$ cat config.mk
export PLATFORM = asap7
export DESIGN_NAME = multicycle_control
export DESIGN_NICKNAME = d
export VERILOG_FILES = /design/src/rtl/multicycle_control.sv
export SDC_FILE = /design/constraint.sdc
export NUM_CORES = 1
export LEC_CHECK = 0
export BUFFER_PORTS_ARGS = -buffer_cell BUFx2_ASAP7_75t_R
export CELL_PAD_IN_SITES_DETAIL_PLACEMENT = 0
export CELL_PAD_IN_SITES_GLOBAL_PLACEMENT = 1
export CORE_MARGIN = 1.2
export CORE_UTILIZATION = 40
export CORNER = WC
export DETAILED_ROUTE_END_ITERATION = 16
export PLACE_DENSITY = 0.79
export SETUP_SLACK_MARGIN = 15.0
export SLEW_MARGIN = 25
export SYNTH_ARGS = -nofsm -noshare
export SYNTH_HDL_FRONTEND = slang
export SYNTH_SLANG_ARGS = --single-unit
$ cat constraint.sdc
# times in ps, capacitances in fF
create_clock -name clk -period 970 [get_ports clk]
set_clock_uncertainty 5 [all_clocks]
set_input_delay 145.5 -clock clk [delete_from_list [all_inputs] [get_ports clk]]
set_output_delay 145.5 -clock clk [all_outputs]
set_load 1 [all_outputs]
$ cat src/rtl/multicycle_control.sv
// Multi-cycle MIPS control FSM: fetch/decode/execute/memory/write-back sequencing
// with ready-handshaked memory states and a wait timeout. Optional: MULTICYCLE_JUMP_EN.
module multicycle_control #(
  parameter int unsigned MEM_TIMEOUT = 16,
  parameter int unsigned CNT_WIDTH   = 5
) (
  input  logic       clk,
  input  logic       reset,
  input  logic [5:0] opcode_i,
  input  logic       mem_ready_i,
  output logic       pc_write_o,
  output logic       pc_write_cond_eq_o,
  output logic       pc_write_cond_ne_o,
  output logic       i_or_d_o,
  output logic       mem_read_o,
  output logic       mem_write_o,
  output logic       ir_write_o,
  output logic       mem_to_reg_o,
  output logic       reg_dst_o,
  output logic       reg_write_o,
  output logic       alu_src_a_o,
  output logic [1:0] alu_src_b_o,
  output logic [1:0] pc_source_o,
  output logic [2:0] alu_op_o,
  output logic       instr_done_o,
  output logic       illegal_op_o,
  output logic       fault_o,
  output logic [3:0] state_o
);

  typedef enum logic [3:0] {
    S_RST       = 4'd0,
    S_FETCH     = 4'd1,
    S_DECODE    = 4'd2,
    S_MEM_ADDR  = 4'd3,
    S_MEM_READ  = 4'd4,
    S_MEM_WB    = 4'd5,
    S_MEM_WRITE = 4'd6,
    S_R_EXEC    = 4'd7,
    S_R_WB      = 4'd8,
    S_I_EXEC    = 4'd9,
    S_I_WB      = 4'd10,
    S_BRANCH    = 4'd11,
`ifdef MULTICYCLE_JUMP_EN
    S_JUMP      = 4'd12,
`endif
    S_FAULT     = 4'd15
  } state_t;

  localparam logic [5:0] OP_RTYPE = 6'h00;
  localparam logic [5:0] OP_ADDI  = 6'h08;
  localparam logic [5:0] OP_LUI   = 6'h0F;
  localparam logic [5:0] OP_ORI   = 6'h0D;
  localparam logic [5:0] OP_ANDI  = 6'h0C;
  localparam logic [5:0] OP_LW    = 6'h23;
  localparam logic [5:0] OP_SW    = 6'h2B;
  localparam logic [5:0] OP_BEQ   = 6'h04;
  localparam logic [5:0] OP_BNE   = 6'h05;
`ifdef MULTICYCLE_JUMP_EN
  localparam logic [5:0] OP_J     = 6'h02;
`endif

  localparam logic [2:0] ALU_ADD   = 3'b100;
  localparam logic [2:0] ALU_SUB   = 3'b101;
  localparam logic [2:0] ALU_RTYPE = 3'b111;
  localparam logic [2:0] ALU_LUI   = 3'b001;
  localparam logic [2:0] ALU_ORI   = 3'b010;
  localparam logic [2:0] ALU_ANDI  = 3'b011;

  localparam bit                   TIMEOUT_EN   = (MEM_TIMEOUT != 0);
  localparam logic [CNT_WIDTH-1:0] TIMEOUT_LAST =
    CNT_WIDTH'((MEM_TIMEOUT == 0) ? 0 : MEM_TIMEOUT - 1);

  state_t               state_q, state_next;
  logic [CNT_WIDTH-1:0] wait_cnt_q;
  logic                 in_mem_state;
  logic                 wait_expired;

  assign in_mem_state = (state_q == S_FETCH) || (state_q == S_MEM_READ) ||
                        (state_q == S_MEM_WRITE);
  assign wait_expired = TIMEOUT_EN && (wait_cnt_q == TIMEOUT_LAST) && !mem_ready_i;
  assign state_o      = state_q;

  always_ff @(posedge clk or negedge reset) begin
    if (!reset) state_q <= S_RST;
    else        state_q <= state_next;
  end

  // Any state change clears the counter, which covers every entry into a memory state.
  always_ff @(posedge clk or negedge reset) begin
    if (!reset)                     wait_cnt_q <= '0;
    else if (state_next != state_q) wait_cnt_q <= '0;
    else if (in_mem_state)          wait_cnt_q <= wait_cnt_q + CNT_WIDTH'(1);
  end

  always_comb begin
    state_next         = state_q;
    pc_write_o         = 1'b0;
    pc_write_cond_eq_o = 1'b0;
    pc_write_cond_ne_o = 1'b0;
    i_or_d_o           = 1'b0;
    mem_read_o         = 1'b0;
    mem_write_o        = 1'b0;
    ir_write_o         = 1'b0;
    mem_to_reg_o       = 1'b0;
    reg_dst_o          = 1'b0;
    reg_write_o        = 1'b0;
    alu_src_a_o        = 1'b0;
    alu_src_b_o        = 2'b00;
    pc_source_o        = 2'b00;
    alu_op_o           = 3'b000;
    illegal_op_o       = 1'b0;
    fault_o            = 1'b0;

    case (state_q)
      S_RST: state_next = S_FETCH;
      S_FETCH: begin
        mem_read_o  = 1'b1;
        alu_src_b_o = 2'b01;
        alu_op_o    = ALU_ADD;
        ir_write_o  = mem_ready_i;
        pc_write_o  = mem_ready_i;
        if (mem_ready_i)       state_next = S_DECODE;
        else if (wait_expired) state_next = S_FAULT;
      end
      S_DECODE: begin
        alu_src_b_o = 2'b11;
        alu_op_o    = ALU_ADD;
        case (opcode_i)
          OP_RTYPE:                         state_next = S_R_EXEC;
          OP_ADDI, OP_LUI, OP_ORI, OP_ANDI: state_next = S_I_EXEC;
          OP_LW, OP_SW:                     state_next = S_MEM_ADDR;
          OP_BEQ, OP_BNE:                   state_next = S_BRANCH;
`ifdef MULTICYCLE_JUMP_EN
          OP_J:                             state_next = S_JUMP;
`endif
          default: begin
            state_next   = S_FETCH;
            illegal_op_o = 1'b1;
          end
        endcase
      end
      S_MEM_ADDR: begin
        alu_src_a_o = 1'b1;
        alu_src_b_o = 2'b10;
        alu_op_o    = ALU_ADD;
        state_next  = (opcode_i == OP_SW) ? S_MEM_WRITE : S_MEM_READ;
      end
      S_MEM_READ: begin
        i_or_d_o   = 1'b1;
        mem_read_o = 1'b1;
        if (mem_ready_i)       state_next = S_MEM_WB;
        else if (wait_expired) state_next = S_FAULT;
      end
      S_MEM_WB: begin
        mem_to_reg_o = 1'b1;
        reg_write_o  = 1'b1;
        state_next   = S_FETCH;
      end
      S_MEM_WRITE: begin
        i_or_d_o    = 1'b1;
        mem_write_o = 1'b1;
        if (mem_ready_i)       state_next = S_FETCH;
        else if (wait_expired) state_next = S_FAULT;
      end
      S_R_EXEC, S_R_WB: begin
        alu_src_a_o = 1'b1;
        alu_op_o    = ALU_RTYPE;
        if (state_q == S_R_WB) begin
          reg_dst_o   = 1'b1;
          reg_write_o = 1'b1;
          state_next  = S_FETCH;
        end else begin
          state_next  = S_R_WB;
        end
      end
      S_I_EXEC, S_I_WB: begin
        alu_src_a_o = 1'b1;
        alu_src_b_o = 2'b10;
        case (opcode_i)
          OP_LUI:  alu_op_o = ALU_LUI;
          OP_ORI:  alu_op_o = ALU_ORI;
          OP_ANDI: alu_op_o = ALU_ANDI;
          default: alu_op_o = ALU_ADD;
        endcase
        if (state_q == S_I_WB) begin
          reg_write_o = 1'b1;
          state_next  = S_FETCH;
        end else begin
          state_next  = S_I_WB;
        end
      end
      S_BRANCH: begin
        alu_src_a_o        = 1'b1;
        alu_op_o           = ALU_SUB;
        pc_source_o        = 2'b01;
        pc_write_cond_eq_o = (opcode_i == OP_BEQ);
        pc_write_cond_ne_o = (opcode_i == OP_BNE);
        state_next         = S_FETCH;
      end
`ifdef MULTICYCLE_JUMP_EN
      S_JUMP: begin
        pc_write_o  = 1'b1;
        pc_source_o = 2'b10;
        state_next  = S_FETCH;
      end
`endif
      S_FAULT: fault_o = 1'b1;
      default: state_next = S_RST;
    endcase
  end

  // Completion is the transition back into FETCH; waiting in FETCH and leaving RST are not completions.
  assign instr_done_o = (state_next == S_FETCH) && (state_q != S_FETCH) &&
                        (state_q != S_RST);

endmodule

==> results.json, run 1 <==
{
  "critPathMaxFanout": 12,
  "die_y_um": 9.20,
  "hold_class": "in -> async",
  "vias_per_cell": 6.56,
  "switchingPower_mw": 0.0435,
  "cp-start-kind": "flop",
  "cp_slowest_cell": "DFFASRHQNx1",
  "cts_num_sinks": 9,
  "crit_buf_inv": 2,
  "postSynth.asyncResetShare_pct": 100,
  "outcome": "finished clean",
  "max_slew.worst_pin.slew_ps": 193,
  "drive_gt1_share_pct": 46.5,
  "grt_max_degree": 26,
  "cts_setup_buffers": 0,
  "numPlacedInstances": 231,
  "antenna_cells": 0,
  "setup_tns_ps": 0,
  "wl_per_cell_um": 1.75,
  "crit_chain": "BUFx2, NAND2x1, AO21x1, AO21x1, AND4x2, AND5x1, BUFx2",
  "die_area_sq_um": 84.7,
  "core_area_sq_um": 43.7,
  "cts.htree.levels": 1,
  "grt.overflow.total": 0,
  "fin_util_pct": 48.7,
  "clockBufferDepth": 2,
  "hold-worst-slack_ps": 81.3,
  "max_cap_viol_count": 0,
  "cp-end-kind": "primary output",
  "mostFrequentLayoutCells": "BUFx2 (40), AO21x1 (12), AND2x2 (11)",
  "ctsResizeCount": 0,
  "setup_violations": 0,
  "swShare_pct": 47.9,
  "die_x_um": 9.20,
  "firstDrtPassIters": 2,
  "synthesis.area_sq_um": 18.5,
  "final_common_cell": "BUFx2",
  "ff_latch_area_sq_um": 3.41,
  "avgSynthCellArea_sq_um": 0.119,
  "multi_input_comb_area_sq_um": 12.2,
  "finalHoldViolations": 0,
  "rsz0062_at_grt": "no",
  "insertion_delay_ps": 56,
  "report.final.slew_viol_count": 0,
  "port_buffers": 32,
  "drc": 0,
  "nFillCells": 272,
  "io_pins": 34,
  "cts_hold_buf": 0,
  "numCtsBuffers": 3,
  "syn_to_final_growth_pct": 15.1,
  "p_leak_nw": 249,
  "layout_setup_ws_ps": 269,
  "synth_seq_cells": 9,
  "num_rows": 24,
  "fin_cells": 235,
  "synth-seq-area-share_pct": 18.4,
  "dp_hpwl_um": 322,
  "p_seq_share_pct": 15.4,
  "fin_crit_ps": 701,
  "clk_pin_slew_ps": 26,
  "syn_inst": 156,
  "vdd_drop_max_v": 0.000592,
  "vias": 1542,
  "max_clock_freq_mhz": 1430,
  "grt_pass1_vias": 1394,
  "grt_util_all_layers_pct": 5.83,
  "routabilityCongestion": 0.514,
  "pre_cts_ws_ps": 336,
  "critPathKind": "reg -> out",
  "share_clk_of_total_power_pct": 6.6,
  "slew_headroom_pct": 39.6,
  "slowest_delay_ps": 150,
  "grt_pass1_wl_um": 663,
  "layout.nets": 197,
  "start_util_pct": 42.3,
  "cts_tree": "built",
  "cp_top_family": "simple AND/OR/NAND/NOR gates",
  "wirelength_um": 412,
  "drt_iter0_drc": 43,
  "powerDensity_mw_per_mm2": 4260,
  "antenna_left": 0,
  "timing.final.crit_share_pct": 72.2,
  "yosys.cell_types.count": 47,
  "synth_top_flop_cell": "DFFASRHQNx1",
  "power.internal_mw": 0.0471,
  "yosys_warnings": 1,
  "p_comb_share_pct": 78.0,
  "root_buffer": "BUFx2",
  "cp.required_ps": 820,
  "arrival_ps": 550
}
-- sequential cells by signal, indices dropped and copies added, names as in the netlist --
name / flops
wait_cnt_q: 5
state_o: 4
-- worst paths after layout --
path	slack, ps	cells past startpoint	start	endpoint
hold reg to reg	157	2	wait_cnt_q[0]	wait_cnt_q[0]
max in group asynchronous	858	1	reset	wait_cnt_q[3]
min in group clk	157	2	wait_cnt_q[0]	wait_cnt_q[0]
setup reg to reg	457	6	state_o[3]	wait_cnt_q[3]
hold / removal	81	1	reset	wait_cnt_q[4]
setup / recovery	269	7	state_o[2]	instr_done_o
-- routing by layer --
metal,track usage [%],up-vias,wire length (um)
M1,-,603,-
M2,13.6,823,162
M3,11.1,97,196
M4,1.70,19,36
M5,1.87,0,16
M6,0,0,0
M7,0,-,0
-- cell families (layout without fill, tap and decap cells) --
family | Yosys count | in the layout | share of synthesized area (%)
other cells | 2 | 10 | 0.473
simple gates | 64 | 64 | 33.3
buf+inv | 33 | 56 | 15.1
flops | 9 | 9 | 18.4
fa+ha+maj | 1 | 1 | 0.709
compound gates | 40 | 40 | 25.9
xor+xnor | 7 | 7 | 6.15
-- layout make-up --
cell class | count | area share (%)
multi-input combinational | 112 | 57.4
timing repair buffer | 36 | 12.3
tie | 10 | 2.05
sequential | 9 | 16.0
inverter | 16 | 4.31
clock buffer | 4 | 1.37
tap | 48 | 6.57
-- per-stage QoR --
| stage | cell area, sq um | total power [mW] |
|---|---|---|
| after global routing | 21.3 | 0.0955 |
| after global placement | 21.0 | 0.0849 |
| after detailed placement | 21.0 | 0.0851 |
| after CTS | 21.3 | 0.0912 |
| after floorplan | 18.9 | 0.0731 |
| final | 21.3 | 0.0908 |
-- power by group through the flow --
stage | combinational [mW] | clock [mW] | sequential (mW)
6_report | 0.0708 | 0.00601 | 0.0140
5_1_grt | 0.0748 | 0.00632 | 0.0143
4_1_cts | 0.0711 | 0.00610 | 0.0140
3_5_place_dp | 0.0709 | 0 | 0.0142
3_3_place_gp | 0.0708 | 0 | 0.0141
2_1_floorplan | 0.0610 | 0 | 0.0121
-- cells in the mapped netlist, drive strengths merged, types with 4 or more instances --
cell | n | area [sq um]
BUF | 17 | 1.87
INV | 16 | 0.919
AND3 | 12 | 1.08
AO21 | 12 | 1.05
AND2 | 11 | 0.962
NAND2 | 10 | 0.933
DFFASRHQN | 9 | 3.41
OR3 | 9 | 0.787
OA211 | 7 | 0.816
OA21 | 5 | 0.510
OR4 | 5 | 0.539
AND4 | 4 | 0.423
NOR2 | 4 | 0.350
XNOR2 | 4 | 0.656
No activity file was read; power rests on OpenSTA's default activity.
==> run 2: changes to the inputs <==
--- a/config.mk
+++ b/config.mk
@@ -5,6 +5,7 @@
 export SDC_FILE = /design/constraint.sdc
 export NUM_CORES = 1
 export LEC_CHECK = 0
+export ABC_AREA = 1
 export BUFFER_PORTS_ARGS = -buffer_cell BUFx2_ASAP7_75t_R
 export CELL_PAD_IN_SITES_DETAIL_PLACEMENT = 0
 export CELL_PAD_IN_SITES_GLOBAL_PLACEMENT = 1
==> constraint.sdc (replaced) <==
# times in ps, capacitances in fF
create_clock -name clk -period 695 [get_ports clk]
set_clock_uncertainty 5 [all_clocks]
set_input_delay 104.25 -clock clk [delete_from_list [all_inputs] [get_ports clk]]
set_output_delay 104.25 -clock clk [all_outputs]
set_load 1 [all_outputs]
==> results.json, run 2 <==
{
  "outcome": "finished clean",
  "routabilityCongestion": 0.498,
  "grt.overflow.total": 0,
  "mostFrequentLayoutCells": "BUFx2 (42), NOR2x1 (27), NAND2x1 (17), INVx1 (17), AO21x1 (11)",
  "slowest_delay_ps": 169,
  "setup_tns_ps": 0,
  "slew_headroom_pct": 32.7,
  "timing.final.crit_share_pct": 92.6,
  "start_util_pct": 42.2,
  "synth-seq-area-share_pct": 18.8,
  "swShare_pct": 50.1,
  "nFillCells": 256,
  "grt_pass1_wl_um": 584,
  "grt_max_degree": 11,
  "p_comb_share_pct": 75.1,
  "share_clk_of_total_power_pct": 8.9,
  "wirelength_um": 353,
  "drive_gt1_share_pct": 38.6,
  "root_buffer": "BUFx2",
  "drt_iter0_drc": 17,
  "dpl-instance-area_sq_um": 21.2,
  "reg2reg_depth": 9,
  "ctsResizeCount": 0,
  "final_common_cell": "BUFx2",
  "synthesis.area_sq_um": 18.2,
  "fin_area_sq_um": 22.3,
  "p_seq_share_pct": 16.1,
  "io_pins": 34,
  "avgSynthCellArea_sq_um": 0.116,
  "crit_chain": "BUFx2, AND4x1, INVx1, AOI21x1, INVx1, NAND3x1, NOR3x1, BUFx2",
  "port_buffers": 32,
  "yosys.area_share.xor_xnor_pct": 4.42,
  "yosys.area_share.simple_pct": 44.1,
  "vias": 1369,
  "postSynth.asyncResetShare_pct": 100,
  "report.final.slew_viol_count": 0,
  "grt_pass1_vias": 1365,
  "ys_top_cells_by_area": "DFFASRHQNx1 (19%), NOR2x1 (13%), NAND2x1 (8.2%), AO21x1 (5.3%), OAI21x1 (5.1%)",
  "synth_top_flop_cell": "DFFASRHQNx1",
  "powerDensity_mw_per_mm2": 6260,
  "r2r-start": "state_o[3]",
  "ys_top_cells_by_count": "NOR2x1 (27), INVx1 (17), NAND2x1 (17)",
  "antenna_cells": 0,
  "cts_tree": "built",
  "max_slew.worst_pin.slew_ps": 215,
  "syn_inst": 156,
  "rsz0062_at_grt": "no",
  "firstDrtPassIters": 2,
  "cp_slowest_cell": "DFFASRHQNx1",
  "vias_per_cell": 5.48,
  "power.internal_mw": 0.0693,
  "dp_hpwl_um": 307,
  "arrival_ps": 534,
  "critPathKind": "reg -> out",
  "grt_util_all_layers_pct": 5.20,
  "insertion_delay_ps": 58,
  "p_leak_nw": 262,
  "cp.required_ps": 586,
  "synth_compound_area_share_pct": 18.6,
  "yosys_warnings": 1,
  "synth_comb_area_leader": "simple AND/OR/NAND/NOR gates",
  "yosys.cell_types.count": 30,
  "cts.htree.levels": 1,
  "regMostFlops": "wait_cnt_q",
  "finalHoldViolations": 0,
  "die_area_sq_um": 83.5,
  "numCtsBuffers": 3,
  "cts_num_sinks": 9,
  "vdd_drop_max_v": 0.00123,
  "critPathMaxFanout": 9,
  "clockBufferDepth": 2,
  "cp-start-kind": "flop",
  "core_area_sq_um": 43.0,
  "clk_pin_slew_ps": 29,
  "max_clock_freq_mhz": 1550,
  "synth_top_area_share_pct": 18.8,
  "syn_to_final_growth_pct": 22.8,
  "num_rows": 24,
  "largest_reg_flops": 5,
  "cts_setup_buffers": 0,
  "synth-adder-area-share_pct": 0,
  "max_cap_viol_count": 0,
  "synth.most_common_cell": "NOR2x1",
  "yosysTopAreaCell": "DFFASRHQNx1",
  "die_y_um": 9.14,
  "setup_violations": 0,
  "antenna_left": 0,
  "cts_hold_buf": 0,
  "die_x_um": 9.14,
  "synth_seq_cells": 9,
  "cp-end-kind": "primary output",
  "switchingPower_mw": 0.0699,
  "hold_class": "in -> async",
  "layout.nets": 212,
  "rrSetupSlack_ps": 177,
  "fin_crit_ps": 643,
  "wl_per_cell_um": 1.41,
  "timing.rr.end": "wait_cnt_q[0]",
  "drc": 0
}
==> run 2: changes by cell type after synthesis, moves of 4 or more <==
cell,previous run,this run
AOI21x1,3,7
BUFx2,8,2
OR3x1,9,1
NOR2x1,4,27
INVx1,10,17
OAI21x1,2,8
NAND2x1,9,17
NOR2x2,0,6
AND2x2,11,5
OA211x2,7,0
BUFx6f,5,1
==> run 2: worst max path at each step <==
stage / startpoint / end / slack (ps) / cells past startpoint
2_1_floorplan: state_o[1] / instr_done_o / 232 / 8
3_3_place_gp: state_o[2] / instr_done_o / 105 / 8
3_5_place_dp: state_o[2] / instr_done_o / 103 / 8
4_1_cts: state_o[2] / instr_done_o / 32 / 8
5_1_grt: state_o[0] / instr_done_o / 21 / 8
6_report: state_o[0] / instr_done_o / 52 / 8
==> run 2: cell families after synthesis <==
| group | count (synthesis) |
|---|---|
| simple gates | 77 |
| compound gates | 32 |
| buf+inv | 31 |
| flops | 9 |
| xor+xnor | 5 |
| other cells | 2 |
==> run 2: worst max-delay path, delay by kind of cell, from the launching register on <==
kind / cells / cell delay [ps]
buffers and inverters: 4 / 166
and+or+nand+nor: 3 / 109
AOI/OAI and AO/OA: 1 / 32
DFF: 1 / 169
==> run 2: power by group through the flow <==
stage	registers [mW]	logic (mW)	clock network, mW
2_1_floorplan	0.0173	0.0930	0
4_1_cts	0.0272	0.0975	0.0126
5_1_grt	0.0229	0.111	0.0132
6_report	0.0224	0.105	0.0124
3_3_place_gp	0.0270	0.0970	0
3_5_place_dp	0.0274	0.0971	0
==> run 2: layer usage <==
layer	track usage [%]	wire [um]	vias up	part of all wire [%]
M4	1.95	23	24	6.5
M6	0	0	0	0
M7	0	0	-	0
M1	-	-	570	-
M5	2.37	21	0	5.9
M2	10.5	138	722	39
M3	10.4	170	53	48
==> run 2: metrics by stage <==
stage               hold WS, ps  util [%]  total power [mW]  instances  worst slack [ps]
floorplan                  71.0         -             0.110        164               232
detailed placement          105      49.3             0.124        239               103
CTS                        37.1      50.3             0.137        243              32.1
global route               34.5      51.8             0.147        250              20.9
finish                     39.1      51.8             0.140        250              51.7
global placement            105      49.3             0.124        239               105
==> run 2: layout make-up <==
type	instances	area (sq um)	share of cell area, %
flip-flops and latches	9	3.41	15.3
repair buffers	41	3.13	14.1
well taps	48	1.40	6.28
multi-input cells	114	12.2	54.6
clock buffers	4	0.423	1.90
inverters	24	1.31	5.89
tie cells	10	0.437	1.96
==> run 3: changes to the inputs <==
--- a/config.mk
+++ b/config.mk
@@ -10,10 +10,10 @@
 export CELL_PAD_IN_SITES_DETAIL_PLACEMENT = 0
 export CELL_PAD_IN_SITES_GLOBAL_PLACEMENT = 1
 export CORE_MARGIN = 1.2
-export CORE_UTILIZATION = 40
+export CORE_UTILIZATION = 35
 export CORNER = WC
 export DETAILED_ROUTE_END_ITERATION = 16
-export PLACE_DENSITY = 0.79
+export PLACE_DENSITY = 0.71
 export SETUP_SLACK_MARGIN = 15.0
 export SLEW_MARGIN = 25
 export SYNTH_ARGS = -nofsm -noshare
==> results.json, run 3 (synthesis gave the netlist of run 2 again) <==
{
  "num_rows": 26,
  "drc": 0,
  "finalHoldViolations": 0,
  "hold_class": "in -> async",
  "port_buffers": 32,
  "die_x_um": 9.60,
  "rsz0062_at_grt": "no",
  "antenna_cells": 0,
  "clockBufferDepth": 2,
  "drt_iter0_drc": 24,
  "max_slew.worst_pin.slew_ps": 207,
  "setup_violations": 0,
  "grt_max_degree": 10,
  "clk_pin_slew_ps": 27,
  "crit_buf_inv": 3,
  "grt.overflow.total": 0,
  "insertion_delay_ps": 56,
  "layout.nets": 206,
  "slew_headroom_pct": 35.4,
  "p_leak_nw": 249,
  "wirelength_um": 377,
  "busiest_layer": "M2",
  "cts.htree.levels": 1,
  "vias_per_cell": 5.67,
  "cts_tree": "built",
  "grt_use_m2_pct": 12.4,
  "routabilityCongestion": 0.505,
  "io_pins": 34,
  "power_mw": 0.133,
  "drive_gt1_share_pct": 36.7,
  "outcome": "finished clean",
  "cp.required_ps": 586,
  "critPathKind": "reg -> out",
  "grt_pass1_wl_um": 637,
  "slowest_delay_ps": 145,
  "arrival_ps": 535,
  "m4WireLength_um": 46,
  "critPathMaxFanout": 6,
  "grtUsagem3_pct": 9.94,
  "powerDensity_mw_per_mm2": 6140,
  "root_buffer": "BUFx2",
  "vias": 1405,
  "crit_chain": "BUFx2, AND2x2, NAND2x2, NAND2x1, NAND2x1, INVx2, NOR2x2, NAND3x1, NOR3x1, BUFx2",
  "timing.final.crit_share_pct": 92.7,
  "report.final.slew_viol_count": 0,
  "setup_tns_ps": 0,
  "grt_pass1_vias": 1385,
  "cp_top_family": "simple AND/OR/NAND/NOR gates",
  "cts_hold_buf": 0,
  "start_util_pct": 36.3,
  "ctsResizeCount": 0,
  "dr_wl_m3_um": 166,
  "syn_to_final_growth_pct": 19.6,
  "firstDrtPassIters": 3,
  "antenna_left": 0,
  "max_cap_viol_count": 0,
  "vdd_drop_max_v": 0.00123,
  "cp_slowest_cell": "DFFASRHQNx1",
  "grt_use_m4_pct": 2.63,
  "cts_setup_buffers": 0,
  "die_y_um": 9.60,
  "fin_crit_ps": 644,
  "die_area_sq_um": 92.2,
  "regMostFlops": "wait_cnt_q",
  "cp-end-kind": "primary output",
  "dp_hpwl_um": 325,
  "max_clock_freq_mhz": 1550,
  "grt_util_all_layers_pct": 5.43,
  "wl_per_cell_um": 1.52,
  "numCtsBuffers": 3,
  "largest_reg_flops": 5,
  "drt-m2-wl_um": 152,
  "final_common_cell": "BUFx2",
  "cts_num_sinks": 9,
  "mostFrequentLayoutCells": "BUFx2 (38), NOR2x1 (27), NAND2x1 (17), INVx1 (17), AO21x1 (11)",
  "cp-start-kind": "flop",
  "core_area_sq_um": 50.0
}
==> run 3: cell count changes in the layout (fill, tap and decap cells not counted), sizes merged <==
cell / delta
BUF: -6
==> run 3: metal layers <==
metal / share of wire (%) / up-vias
M1: - / 558
M2: 40 / 755
M3: 44 / 74
M4: 12 / 18
M5: 2.9 / 0
M6: 0 / 0
M7: 0 / -
==> run 3: layout make-up <==
cell class,count,area [sq um]
multi-input cells,114,12.2
tie cells,10,0.437
clock buffers,4,0.292
repair buffers,35,2.57
well taps,52,1.52
inverters,24,1.31
flip-flops and latches,9,3.41
fillers,275,28.3
==> run 3: where the power goes <==
group          total [mW]  internal, mW  switching [mW]
Sequential         0.0260        0.0144          0.0115
Clock             0.00858       0.00452         0.00406
Combinational      0.0987        0.0440          0.0545
Total               0.133        0.0629          0.0700
==> run 3: worst paths after layout <==
| path | startpoint | to | slack [ps] | cells after the start |
|---|---|---|---|---|
| worst max-delay path | state_o[2] | instr_done_o | 51 | 10 |
| worst min-delay path | reset | state_o[1] | 41 | 1 |
| worst max register to register | state_o[2] | wait_cnt_q[0] | 164 | 9 |
| worst min register to register | wait_cnt_q[1] | wait_cnt_q[1] | 109 | 2 |
| max in group asynchronous | reset | state_o[0] | 624 | 1 |
| min in group clk | wait_cnt_q[1] | wait_cnt_q[1] | 109 | 2 |
==> run 3: through the flow <==
step	hold slack [ps]	cell area (sq um)	cells	worst slack, ps	utilization, %
after floorplan	71.0	18.5	164	232	-
after global placement	106	21.4	244	118	42.8
after detailed placement	107	21.4	244	116	42.8
after CTS	39.9	21.7	248	48.3	43.4
after global routing	36.4	21.7	248	26.3	43.4
final	40.5	21.7	248	50.9	43.4
